===== src/rtl/button_gesture_decoder.sv =====
// Turns a debounced button level into single-cycle gesture events:
// short click, long press, double click and auto-repeat while held.
module button_gesture_decoder #(
    parameter int LONG_CYCLES   = 50_000_000,
    parameter int GAP_CYCLES    = 12_500_000,
    parameter int REPEAT_CYCLES = 10_000_000,
    parameter int CNT_W         = 27
) (
    input  logic clk,
    input  logic rst,
    input  logic pb_debounced,
    output logic short_pulse,
    output logic long_pulse,
    output logic double_pulse,
    output logic repeat_pulse,
    output logic busy
);

    typedef enum logic [2:0] {
        ARM    = 3'd0,
        IDLE   = 3'd1,
        PRESS1 = 3'd2,
        GAP    = 3'd3,
        PRESS2 = 3'd4,
        HELD   = 3'd5
    } state_t;

    localparam logic [CNT_W-1:0] LONG_C   = CNT_W'(LONG_CYCLES);
    localparam logic [CNT_W-1:0] GAP_C    = CNT_W'(GAP_CYCLES);
    localparam logic [CNT_W-1:0] REPEAT_C = CNT_W'(REPEAT_CYCLES);
    localparam logic [CNT_W-1:0] ONE_C    = CNT_W'(1);

    state_t           state;
    logic [CNT_W-1:0] cnt;
    logic [CNT_W-1:0] cnt_nx;

    // Count of samples including the one being taken now; holds at all-ones.
    assign cnt_nx = (cnt == '1) ? cnt : cnt + ONE_C;

    always_ff @(posedge clk) begin
        if (rst) begin
            state        <= ARM;
            cnt          <= '0;
            short_pulse  <= 1'b0;
            long_pulse   <= 1'b0;
            double_pulse <= 1'b0;
            repeat_pulse <= 1'b0;
            busy         <= 1'b1;
        end else begin
            short_pulse  <= 1'b0;
            long_pulse   <= 1'b0;
            double_pulse <= 1'b0;
            repeat_pulse <= 1'b0;
            case (state)
                ARM: begin
                    // A button held through reset must be released before arming.
                    if (!pb_debounced) begin
                        state <= IDLE;
                        cnt   <= '0;
                        busy  <= 1'b0;
                    end
                end
                IDLE: begin
                    if (pb_debounced) begin
                        state <= PRESS1;
                        cnt   <= ONE_C;
                        busy  <= 1'b1;
                    end
                end
                PRESS1: begin
                    if (pb_debounced) begin
                        if (cnt_nx == LONG_C) begin
                            long_pulse <= 1'b1;
                            state      <= HELD;
                            cnt        <= '0;
                        end else begin
                            cnt <= cnt_nx;
                        end
                    end else if (GAP_CYCLES == 1) begin
                        // The release sample alone already closes the gap window.
                        short_pulse <= 1'b1;
                        state       <= IDLE;
                        cnt         <= '0;
                        busy        <= 1'b0;
                    end else begin
                        state <= GAP;
                        cnt   <= ONE_C;
                    end
                end
                GAP: begin
                    if (!pb_debounced) begin
                        if (cnt_nx == GAP_C) begin
                            short_pulse <= 1'b1;
                            state       <= IDLE;
                            cnt         <= '0;
                            busy        <= 1'b0;
                        end else begin
                            cnt <= cnt_nx;
                        end
                    end else begin
                        double_pulse <= 1'b1;
                        state        <= PRESS2;
                        cnt          <= '0;
                    end
                end
                PRESS2: begin
                    if (!pb_debounced) begin
                        state <= IDLE;
                        cnt   <= '0;
                        busy  <= 1'b0;
                    end else begin
                        cnt <= cnt_nx;
                    end
                end
                HELD: begin
                    if (!pb_debounced) begin
                        state <= IDLE;
                        cnt   <= '0;
                        busy  <= 1'b0;
                    end else if (cnt_nx == REPEAT_C) begin
                        repeat_pulse <= 1'b1;
                        cnt          <= '0;
                    end else begin
                        cnt <= cnt_nx;
                    end
                end
                default: begin
                    state <= ARM;
                    cnt   <= '0;
                    busy  <= 1'b1;
                end
            endcase
        end
    end

endmodule


===== config.mk =====
export PLATFORM = asap7
export DESIGN_NAME = button_gesture_decoder
export DESIGN_NICKNAME = d
export VERILOG_FILES = /design/src/rtl/button_gesture_decoder.sv
export SDC_FILE = /design/constraint.sdc
export NUM_CORES = 1
export LEC_CHECK = 0
export ABC_AREA = 1
export BUFFER_PORTS_ARGS = -buffer_cell BUFx2_ASAP7_75t_R
export CAP_MARGIN = 40
export CORE_MARGIN = 1
export CORE_UTILIZATION = 40
export CORNER = WC
export CTS_CLUSTER_SIZE = 8
export DETAILED_ROUTE_END_ITERATION = 8
export HOLD_SLACK_MARGIN = 5.0
export PLACE_DENSITY = 0.62
export SLEW_MARGIN = 15
export SYNTH_ARGS = -nofsm -noshare
export SYNTH_HDL_FRONTEND = slang
export SYNTH_SLANG_ARGS = --single-unit

===== constraint.sdc =====
# times in ps, capacitances in fF
create_clock -name clk -period 793 [get_ports clk]
set_input_delay 0 -clock clk [delete_from_list [all_inputs] [get_ports clk]]
set_output_delay 0 -clock clk [all_outputs]
set_load 10 [all_outputs]

# Word level (Yosys, flattened, before mapping)
# Index checks and enable logic that the tools add are counted.
[totals]
regBits = 35
input_bits = 3
out_inout_bits = 5
elab_cells = 64
[classes]
n_addsub = 1
eq_ne = 16
mux = 27
bitwise_logic = 4
n_reduce_logical = 9
[ops]
columns = ["op", "n"]
rows = [
  ["$mux W27", 10],
  ["$pmux W27 S6", 1],
  ["$eq A27 B24 Y1 const B", 2],
  ["$add A27 B1 Y27 const B", 1],
  ["$eq A27 B26 Y1 const B", 1],
  ["$eq A27 B27 Y1 const B", 1],
  ["$mux W3", 6],
  ["$pmux W3 S4", 1],
  ["$reduce_or A3 Y1", 4],
  ["$ne A2 B2 Y1 const B", 5],
  ["$mux W1", 8],
  ["$eq A3 B2 Y1 const B", 2],
  ["$eq A3 B3 Y1 const B", 2],
  ["$ne A3 B3 Y1 const B", 2],
  ["$reduce_and A5 Y1", 1],
  ["$not A1 Y1", 4],
  ["$pmux W1 S4", 1],
  ["$reduce_and A4 Y1", 1],
  ["$eq A3 B1 Y1 const B", 1],
  ["$logic_not A3 Y1", 1],
  ["$reduce_and A2 Y1", 1],
  ["$reduce_or A2 Y1", 1],
]

# Longest topological paths before layout
# Gate-level depths: netlist of the first run.
[depth]
ltp_word = 6
ltp_mapped = 16
depth_no_buf = 16

# Least setup slack after synthesis of the first run
# No wires, ideal clock.
[synth_path]
path_kind = "reg2reg"
startpoint = "register cnt[0]"
endpoint = "register cnt[23]"
setup_ps = 29.9
arrival_ps = 649.7
required_ps = 763.1
path_slack_ps = 113.5
stages_incl_launch_ff = 16
path_buffers = 1
period_less_slack_ps = 679.5
path_cell_list = "DFFHQNx1 -> NOR2x2 -> NAND2x2 -> NOR2x2 -> NAND2x2 -> NOR2x2 -> INVx8 -> NAND2x1 -> NAND2x1 -> NOR2x1 -> NAND2x2 -> NOR3x2 -> OAI21x1 -> BUFx6f -> OAI21x1 -> AOI21x1"
[synth_via]
elab_chain_len = 6
word_cells_on_any_way = 14
cone_classes = "1 x add/sub; 4 x eq/ne; 9 x mux"
[synth_rtl]
columns = ["item", "line_no", "rtl"]
rows = [
  ["start: declaration", "34", "logic [CNT_W-1:0] cnt;"],
  ["start signal: assignment", "77", "cnt <= cnt_nx;"],
  ["start signal: assignment", "98", "cnt <= cnt_nx;"],
  ["start signal: assignment", "112", "cnt <= cnt_nx;"],
  ["$add A27 B1 Y27 or $eq A27 B27 Y1 (tied branches)", "38", "assign cnt_nx = (cnt == '1) ? cnt : cnt + ONE_C;"],
  ["$mux W27 (*)", "38", ""],
  ["$eq A27 B24 Y1, or another cell as far along", "120", "end else if (cnt_nx == REPEAT_C) begin"],
  ["$mux W27, on equally long branches", "120, 72, 92", ""],
  ["$mux W27, on equally long branches", "116, 71, 91", ""],
  ["$pmux W27 S6 (*)", "54", "case (state)"],
]
# Mark *: on every way between the ends. The rest lies on a longest branch, timed or not.
# A chain may end at the register's enable or synchronous reset.

# Worst setup path in the final report of the first run
[layout_path]
startpoint = "register cnt[18]"
endpoint = "register cnt[11]"
# The elaborated chain is that of the path after synthesis.

==> results of run 1 <==
==> registers in the layout, indices dropped and copies added (netlist names) <==
| register | flops |
|---|---|
| cnt | 27 |
| short_pulse | 1 |
| busy | 1 |
| double_pulse | 1 |
| state | 3 |
| repeat_pulse | 1 |
| long_pulse | 1 |
==> placed cells by master (no fill, tap or decap) <==
master / instances
DFFHQNx1: 35
INVx2: 1
NOR2x1: 74
OA21x2: 2
NOR3x2: 1
AO32x1: 1
BUFx10: 1
BUFx3: 1
BUFx6f: 1
NAND3x1: 11
AO22x1: 1
INVx3: 1
OAI21x1: 54
NOR3x1: 8
OR2x2: 1
NAND3x2: 1
AND2x2: 17
OR3x1: 3
INVx1: 69
NOR2x2: 7
INVx8: 1
AOI21x1: 48
INVx5: 1
AND4x1: 1
AND3x1: 10
AO21x1: 11
BUFx4: 5
NAND2x2: 6
XOR2x2: 9
AND5x1: 2
BUFx2: 23
NAND2x1: 89
AOI211x1: 2
==> critical path: stages, from the launching register on <==
cell	delay (ps)
DFFHQNx1	110
NOR2x1	43
NAND2x1	47
NOR2x1	41
NAND2x1	54
NOR2x2	47
BUFx2	70
AOI21x1	45
NOR3x1	40
NAND2x2	34
NOR3x2	33
OAI21x1	26
BUFx2	74
OAI21x1	29
AOI21x1	21
==> cell families after synthesis <==
family	share of synthesized area
simple gates	0.434
xor+xnor	0.0274
compound gates	0.260
buf+inv	0.0853
flops	0.194
==> layout make-up <==
type                            instances  area (µm²)  share of cell area
Clock inverter                          2       0.175             0.00309
Inverter                               71        3.22              0.0569
Tap cell                               84        2.45              0.0433
Multi-Input combinational cell        359        37.9               0.670
Sequential cell                        35        10.2               0.180
Timing Repair Buffer                   25        1.91              0.0337
Clock buffer                            6       0.714              0.0126
==> worst paths after layout <==
kind         slack (ps)         start  cells after the start           end
max                  43       cnt[18]                     14       cnt[11]
min                   9  pb_debounced                      4  double_pulse
max reg2reg          43       cnt[18]                     14       cnt[11]
min reg2reg          98          busy                      2          busy
==> metrics by stage <==
stage               utilization  power, mW  cell area (µm²)
global route              0.438      0.110             56.6
CTS                       0.438      0.106             56.6
floorplan                     -     0.0741             52.6
finish                    0.438      0.106             56.6
detailed placement        0.427     0.0770             55.2
global placement          0.427     0.0769             55.2
==> routing by layer <==
layer | vias to the layer above | share of wire
M2 | 2051 | 0.41
M7 | - | 0
M1 | 1551 | -
M5 | 0 | 0.011
M4 | 13 | 0.065
M6 | 0 | 0
M3 | 145 | 0.51
==> where the power goes <==
part | internal (mW) | total [mW] | leakage [nW] | switching (mW)
Sequential | 0.0438 | 0.0458 | 89.1 | 0.00194
Combinational | 0.00937 | 0.0298 | 547 | 0.0199
Clock | 0.0141 | 0.0299 | 15.3 | 0.0158
==> timing repair <==
item                                    4_1_cts  5_1_grt
endpoints found under the setup margin        0        0
endpoints found under the hold margin        16        0
hold buffers                                  7        0
==> impl_results.md, run 1 <==
* Slew Viols, Final at 0
* Post-route DRC at 0
* PortBufs at 7
* Crit path kind: flip-flop to flip-flop
* M3 Wirelength at approximately 570 µm
* Yosys top cell by area: DFFHQNx1
* Fmax at roughly 1300 MHz
* N_diodes at 0
* GRT overflow at 0
* Synth warn at 1
* Startpoint types: flip-flop
* Min Tclk post-route at about 750 ps
* Skew-Pair Late Insertion Delay at around 87 ps
* Synth async-reset ratio at 0
* CTS sink count at 35
* Post-CTS setup buffer count at 0
* Total global-route track usage at 0.0797
* Proportion of layout cells with a drive suffix above 1 at 0.159
* CP max FO at 13
* Slew @ Worst Pin at around 170 ps
* Die Wd at about 13 µm
* Synth top area cells: DFFHQNx1 (19%), NAND2x1 (15%), NOR2x1 (12%)
* Worst hold path class: input port to flip-flop
* Commonest cells in the netlist: NAND2x1 (89), NOR2x1 (74), INVx1 (69)
* Worst EP arrival at slightly above 800 ps
* Routability cong. at just under 0.6
* Distinct cells, synth at 30
* Worst hold margin at 8.67 ps
* Vias at about 3800
* Num rows at between 40 and 50
* Normalized max-slew margin at 0.474
* VDD IR-drop max at between 1 and 1.5 mV
* Leakage at ~650 nW
* Clock Skews at approximately 7.7 ps
* Root Driver: BUFx4
* # setup viols final at 0
* Vias per cell at roughly 6.5
* WL M2 at approximately 460 µm
* TritonCTS Buffers at 5
* Most Crowded Layer GR: M2
* Layout area overhead at 7.56%
* Area of the die at ~180 µm²
* Post-Syn Area per Cell at 0.110 µm²
* M4 global-route usage at 0.0194
* Initial drt markers at 65
* Final std cells w/o fill at 582
* Worst setup EP type: flip-flop
* DR WL/cell at ~1.9 µm
* Count leader, synth: NAND2x1
* Core ar. at about 130 µm²
* Syn Nets at just under 500
* Cts repair resizes at 0
* Sequential area share after synthesis at 0.194
* Top_reg_cell synth: DFFHQNx1
* Global-route track usage on M2 at 0.183
* H-tree depth at 2
* Largest net degree at the start of global routing at 26
* # fillers at around 700
* CTS tree: built
* M3 usage at 0.168
* Cells after synthesis at 478
* Fin crit share at 0.946
* Yosys reg bits at 35
* Worst endpoint required time at 852 ps
* Number of global-route vias before repair at around 3600
* Hpwl dp at slightly above 900 µm
* Max Cap Viol at 0
* NumNets Final at 500
* Place WS at 51.0 ps
* Io pins at 8
* Pwr/cell area at ~1900 nW/µm²
* Mapped Area at around 53 µm²
* RSZ-0062 raised after global routing: false
* Fin. Hold Viols at 0
* Sum Neg Setup Slack at 0 ps
* Yosys top cell area share at 0.194
* Routed M4 length at just over 70 µm
* Antenna Violating Nets Remaining at 0
* WL final at between 1 and 1.5 mm
* Die Height at ~13 µm
* First-pass GRT wire length at ~1.8 mm
* Status: completed
* Initial Util at 0.407
* CTS clock-pin slew for the worst setup and hold paths at approximately 40 ps
* Max clock buf depth at 2
* DRT Pass-1 Iters at 2
* Setup ws final at between 40 and 50 ps
* Cells after DPL at between 500 and 600
(Power assumes the default switching activity.)
==> inputs of run 2 (changes only) <==
--- a/config.mk
+++ b/config.mk
@@ -6,7 +6,8 @@
 export NUM_CORES = 1
 export LEC_CHECK = 0
 export ABC_AREA = 1
-export BUFFER_PORTS_ARGS = -buffer_cell BUFx2_ASAP7_75t_R
+export ABC_CLOCK_PERIOD_IN_PS = 793
+export BUFFER_PORTS_ARGS = -buffer_cell BUFx3_ASAP7_75t_R
 export CAP_MARGIN = 40
 export CORE_MARGIN = 1
 export CORE_UTILIZATION = 40
==> run 2 against run 1 <==
Net effect:
- final area shrank 0.70%
- flip-flop and latch count unchanged
- routed wire length is 3.6% lower
- first-iteration DRC count fell by 45%
- combinational power about the same
- critical path type unchanged
==> impl_results.md, run 2 (same netlist as run 1, synthesis figures left out) <==
* Routability cong. at 0.601 (+1.4%)
* Power share of the clock group at 0.285 (+0.002)
* CTS sink count at 35 (unchanged)
* Antenna Violating Nets Remaining at 0 (unchanged)
* VDD IR-drop max at 1.21 mV (+0.49%)
* Status: completed
* Die Wd at 13.5 µm (unchanged)
* Slew @ Worst Pin at 205 ps (+36.3 ps)
* N_diodes at 0 (unchanged)
* Top flop regs: cnt (27), state (3)
* RR Startpoint: cnt[10]
* Routed M4 length at 78 µm (+8.3%)
* RSZ-0062 raised after global routing: false
* Cells after DPL at 565 (-0.35%)
* Fin crit share at 0.926 (-0.0197)
* Cts repair resizes at 0 (unchanged)
* Hold EP: cnt[1]
* WHS Path Cells at 3 (-1)
* Max Cap Viol at 0 (unchanged)
* Worst R2R End: cnt[18]
* Reg2reg setup slack at 59 ps (+16 ps)
* Worst hold margin at 12.1 ps (+3.40 ps)
* Core ar. at 129 µm² (unchanged)
* Top reg by flops: cnt
* Sequential share of power at 0.434 (about the same)
* First-pass GRT wire length at 1.74 mm (-3.4%)
* NumNets Final at 494 (-1.2%)
* Skew-Pair Late Insertion Delay at 84 ps (-2 ps)
* Worst hold path class: input port to flip-flop
* Crit path kind: flip-flop to flip-flop
* Top Metal Used: M5
* Final Util at 0.435 (-0.00305)
* Total global-route track usage at 0.0767 (-0.00297)
* Largest net degree at the start of global routing at 32 (+23%)
* Max clock buf depth at 2 (unchanged)
* Worst endpoint required time at 851 ps (about the same)
* Place WS at 68.7 ps (+17.7 ps)
* WL final at 1.07 mm (-3.6%)
* Cell Int Power at 67.3 µW (about the same)
* Hold Startpoint: rst
* Normalized max-slew margin at 0.361 (-0.114)
* Min Tclk post-route at 734 ps (-15.6 ps)
* Startpoint types: flip-flop
* Number of global-route vias before repair at 3534 (-2.6%)
* Sw Share at 0.357 (about the same)
* Area of the die at 181 µm² (unchanged)
* Logic pwr share at 0.281 (about the same)
* WL M2 at 448 µm (-2.6%)
* Io pins at 8 (unchanged)
* CTS tree: built
* Proportion of layout cells with a drive suffix above 1 at 0.148 (-0.0103)
* Post-CTS setup buffer count at 0 (unchanged)
* Num rows at 42 (unchanged)
* Setup ws final at 58.6 ps (+15.6 ps)
* CP max FO at 12 (-1)
* Fin. Hold Viols at 0 (unchanged)
* Die Height at 13.5 µm (unchanged)
* Sum Neg Setup Slack at 0 ps (unchanged)
* Pwr/cell area at 1880 nW/µm² (+0.75%)
* Root Driver: BUFx4
* Slew Viols, Final at 0 (unchanged)
* TritonCTS Buffers at 5 (unchanged)
* Layout area overhead at 6.81%
* Area after DPL at 55.1 µm² (-0.18%)
* Vias at 3687 (-1.9%)
* Final std cells w/o fill at 576 (-1.0%)
* # setup viols final at 0 (unchanged)
* Commonest non-fill, non-tap cell in the layout: NAND2x1
* Most frequent cells in the layout: NAND2x1 (89), NOR2x1 (74), INVx1 (69)
* H-tree depth at 2 (unchanged)
* Vias per cell at 6.40 (-0.92%)
* Final Cell Area at 56.2 µm² (-0.70%)
* Worst EP arrival at 792 ps (-17 ps)
* Sw Pwr at 37.7 µW (+0.12%)
* CTS clock-pin slew for the worst setup and hold paths at 37 ps (-2 ps)
* M3 Wirelength at 521 µm (-7.8%)
* Worst setup EP type: flip-flop
* Total power at 106 µW (about the same)
* # fillers at 695 (+1.5%)
* Initial Util at 0.407 (unchanged)
* Hpwl dp at 887 µm (-2.0%)
* Max reg flops at 27 (unchanged)
* Initial drt markers at 36 (-45%)
* Leakage at 647 nW (-0.65%)
* Worst R2R Path Depth at 13 (-1)
* GRT overflow at 0 (unchanged)
* DRT Pass-1 Iters at 2 (unchanged)
* PortBufs at 7 (unchanged)
* DR WL/cell at 1.86 µm (-2.6%)
* Clock Skews at 5.76 ps (-1.93 ps)
* Fmax at 1360 MHz (+2.1%)
* Post-route DRC at 0 (unchanged)
[run 2: cell types whose count changed in the layout (fill, tap and decap cells not counted)]
cell and change:
BUFx3 +8, BUFx6f -1, BUFx2 -13
[run 2: layout make-up]
type / instances / area (µm²) / area share
clock buffer: 6 / 0.714 / 0.0127
clock inverter: 2 / 0.175 / 0.00311
inverter: 71 / 3.22 / 0.0573
multi-input combinational: 359 / 37.9 / 0.675
sequential: 35 / 10.2 / 0.182
tap: 84 / 2.45 / 0.0436
timing repair buffer: 19 / 1.52 / 0.0270
[run 2: layer usage]
layer / vias to the layer above / global-route usage
M7: - / 0
M6: 0 / 0
M5: 0 / 0.0180
M4: 16 / 0.0181
M3: 174 / 0.157
M2: 1958 / 0.178
M1: 1539 / -
[run 2: what timing repair did]
action / in CTS / in global routing
endpoints found under the setup margin: 0 / 0
hold buffers: 3 / 0
hold endpoints to repair: 33 / 0
[run 2: power by group through the flow]
stage	combinational (mW)	sequential (mW)	clock [mW]
after floorplan	0.0269	0.0472	0
after global placement	0.0295	0.0475	0
final	0.0297	0.0458	0.0301
after detailed placement	0.0296	0.0476	0
after global routing	0.0315	0.0459	0.0322
after CTS	0.0299	0.0458	0.0307
[run 2: worst max-delay path, cell delays in order (launching register included)]
cell and delay (ps):
DFFHQNx1 110, NOR2x1 48, NAND2x1 48, NOR2x2 41, NAND2x2 45, NOR2x2 37, BUFx2 71, AO21x1 69
NAND3x1 44, NOR3x1 41, NOR2x2 21, BUFx2 69, OAI21x1 32, AOI21x1 21
[run 2: worst max path at each step]
stage	slack, ps	start	cells after the start	end
floorplan	113	cnt[0]	15	cnt[23]
global placement	78	cnt[10]	14	cnt[13]
detailed placement	69	cnt[18]	13	cnt[17]
CTS	64	cnt[10]	13	cnt[17]
global route	27	cnt[10]	14	cnt[17]
finish	59	cnt[10]	13	cnt[18]
==> inputs of run 3 (changes only) <==
--- a/config.mk
+++ b/config.mk
@@ -9,13 +9,15 @@
 export ABC_CLOCK_PERIOD_IN_PS = 793
 export BUFFER_PORTS_ARGS = -buffer_cell BUFx3_ASAP7_75t_R
 export CAP_MARGIN = 40
+export CELL_PAD_IN_SITES_DETAIL_PLACEMENT = 1
+export CELL_PAD_IN_SITES_GLOBAL_PLACEMENT = 1
 export CORE_MARGIN = 1
 export CORE_UTILIZATION = 40
 export CORNER = WC
 export CTS_CLUSTER_SIZE = 8
 export DETAILED_ROUTE_END_ITERATION = 8
 export HOLD_SLACK_MARGIN = 5.0
-export PLACE_DENSITY = 0.62
+export PLACE_DENSITY = 0.74
 export SLEW_MARGIN = 15
 export SYNTH_ARGS = -nofsm -noshare
 export SYNTH_HDL_FRONTEND = slang
==> run 3 against run 2 <==
Net effect:
- worst hold slack worse by 1.8 ps
- final area down 0.54%
- global-route usage up 0.82 points
- utilization down 0.24 points
- worst setup slack worse by 20 ps
- largest power group unchanged
- first-iteration DRC count down 19%
- critical endpoint is now cnt[10]
- combinational power about the same
- critical path depth up 1
- via count up 2.4%
- die area unchanged
- critical path type unchanged
- flip-flop and latch count unchanged
- sequential power about the same
==> impl_results.md, run 3 (same netlist as run 1, synthesis figures left out) <==
* WL M2 at 509 µm (+14%)
* Final Cell Area at 55.9 µm² (-0.54%)
* Worst setup path startpoint: cnt[18]
* Leakage at 641 nW (-0.95%)
* Slew @ Worst Pin at 208 ps (+3.55 ps)
* Worst EP arrival at 812 ps (+20 ps)
* Antenna Violating Nets Remaining at 0 (unchanged)
* Place WS at 48.2 ps (-20.5 ps)
* Die Height at 13.5 µm (unchanged)
* Num rows at 42 (unchanged)
* Cells after DPL at 565 (unchanged)
* Hpwl dp at 978 µm (+10%)
* Setup ws final at 38.5 ps (-20.1 ps)
* M3 Wirelength at 587 µm (+13%)
* Top reg by flops: cnt
* Core ar. at 129 µm² (unchanged)
* Sum Neg Setup Slack at 0 ps (unchanged)
* Fin. Hold Viols at 0 (unchanged)
* Total global-route track usage at 0.0849 (+0.00824)
* Most frequent cells in the layout: NAND2x1 (89), NOR2x1 (74), INVx1 (69)
* N_diodes at 0 (unchanged)
* Worst R2R End: cnt[10]
* Crit path kind: flip-flop to flip-flop
* Routed M4 length at 67 µm (-14%)
* Worst path top cell family by delay: simple AND/OR/NAND/NOR gates
* RSZ-0062 raised after global routing: false
* Io pins at 8 (unchanged)
* Normalized max-slew margin at 0.349 (-0.0111)
* CTS tree: built
* Fin crit share at 0.951 (+0.0253)
* Max reg flops at 27 (unchanged)
* Fmax at 1330 MHz (-2.7%)
* Vias per cell at 6.57 (+2.7%)
* Root Driver: BUFx4
* Total power at 99.4 µW (-5.9%)
* CTS clock-pin slew for the worst setup and hold paths at 32 ps (-6 ps)
* Buffers & Inverters on Critical Path at 2 (unchanged)
* Cts repair resizes at 0 (unchanged)
* TritonCTS Buffers at 5 (unchanged)
* Max clock buf depth at 2 (unchanged)
* Final std cells w/o fill at 574 (-0.35%)
* Worst hold margin at 10.3 ps (-1.77 ps)
* First-pass GRT wire length at 1.90 mm (+9.2%)
* Crit path to: cnt[10]
* Die Wd at 13.5 µm (unchanged)
* PortBufs at 7 (unchanged)
* DRT Pass-1 Iters at 3 (+1)
* # setup viols final at 0 (unchanged)
* Final Util at 0.433 (-0.00237)
* Slowest cell on crit path: DFFHQNx1
* Worst setup EP type: flip-flop
* Skew-Pair Late Insertion Delay at 83 ps (-2 ps)
* Status: completed
* Routability cong. at 0.638 (+6.2%)
* Layout area overhead at 6.23%
* Vias at 3774 (+2.4%)
* Largest net degree at the start of global routing at 32 (unchanged)
* Pwr/cell area at 1780 nW/µm² (-5.4%)
* Reg2reg setup slack at 39 ps (-20 ps)
* H-tree depth at 2 (unchanged)
* NumNets Final at 494 (unchanged)
* Min Tclk post-route at 754 ps (+20.1 ps)
* VDD IR-drop max at 1.15 mV (-5.3%)
* Clock Skews at 4.55 ps (-1.21 ps)
* Top Metal Used: M5
* Post-CTS setup buffer count at 0 (unchanged)
* RR Startpoint: cnt[18]
* Startpoint types: flip-flop
* Max Cap Viol at 0 (unchanged)
* DR WL/cell at 2.07 µm (+11%)
* Initial drt markers at 29 (-19%)
* CP Depth at 14 (+1)
* Area of the die at 181 µm² (unchanged)
* GRT overflow at 0 (unchanged)
* Cts hold-fix bufs at 3 (unchanged)
* Proportion of layout cells with a drive suffix above 1 at 0.145 (-0.00348)
* CP cell instances: NOR2x1, NAND2x1, NOR2x1, NAND2x1, NOR2x2, BUFx2, AOI21x1, NOR3x1, NAND2x2, NOR3x2, OAI21x1, BUFx3, OAI21x1, AOI21x1
* CP max FO at 18 (+6)
* Max incr delay on CP at 109 ps (about the same)
* WL final at 1.19 mm (+11%)
* Initial Util at 0.407 (unchanged)
* CTS sink count at 35 (unchanged)
* Worst endpoint required time at 851 ps (about the same)
* Worst hold path class: input port to flip-flop
* Slew Viols, Final at 0 (unchanged)
* Number of global-route vias before repair at 3710 (+5.0%)
* Worst R2R Path Depth at 14 (+1)
* Top flop regs: cnt (27), state (3)
* Area after DPL at 55.1 µm² (unchanged)
* Post-route DRC at 0 (unchanged)
* Commonest non-fill, non-tap cell in the layout: NAND2x1
run 3: layer usage:
metal	global-route usage	vias up
M5	0.0212	0
M1	-	1537
M6	0	0
M7	0	-
M2	0.198	2095
M3	0.175	123
M4	0.0163	19
run 3: worst min-delay path by stage:
stage | from | end | slack [ps] | cells after the start
after floorplan | pb_debounced | long_pulse | 27 | 2
after global placement | pb_debounced | long_pulse | 65 | 3
after detailed placement | pb_debounced | long_pulse | 65 | 3
after CTS | pb_debounced | double_pulse | 7 | 4
after global routing | pb_debounced | double_pulse | 8 | 4
final | pb_debounced | double_pulse | 10 | 4
run 3: final cells by class:
| class | count | area, µm² |
|---|---|---|
| Fill cell | 901 | 73.3 |
| Multi-Input combinational cell | 359 | 37.9 |
| Sequential cell | 35 | 10.2 |
| Inverter | 71 | 3.22 |
| Tap cell | 84 | 2.45 |
| Timing Repair Buffer | 19 | 1.52 |
| Clock buffer | 6 | 0.583 |
run 3: worst register-to-register path: cells and delay by family, from the launching register on:
family,cells,stage delay (ps)
buffers and inverters,2,139
AOI/OAI and AO/OA,4,133
and+or+nand+nor,8,349
DFF,1,109
run 3: power by group:
part,switching (mW),internal [mW]
Clock,0.0135,0.00989
Combinational,0.0201,0.00937
Sequential,0.00197,0.0439
Total,0.0356,0.0632
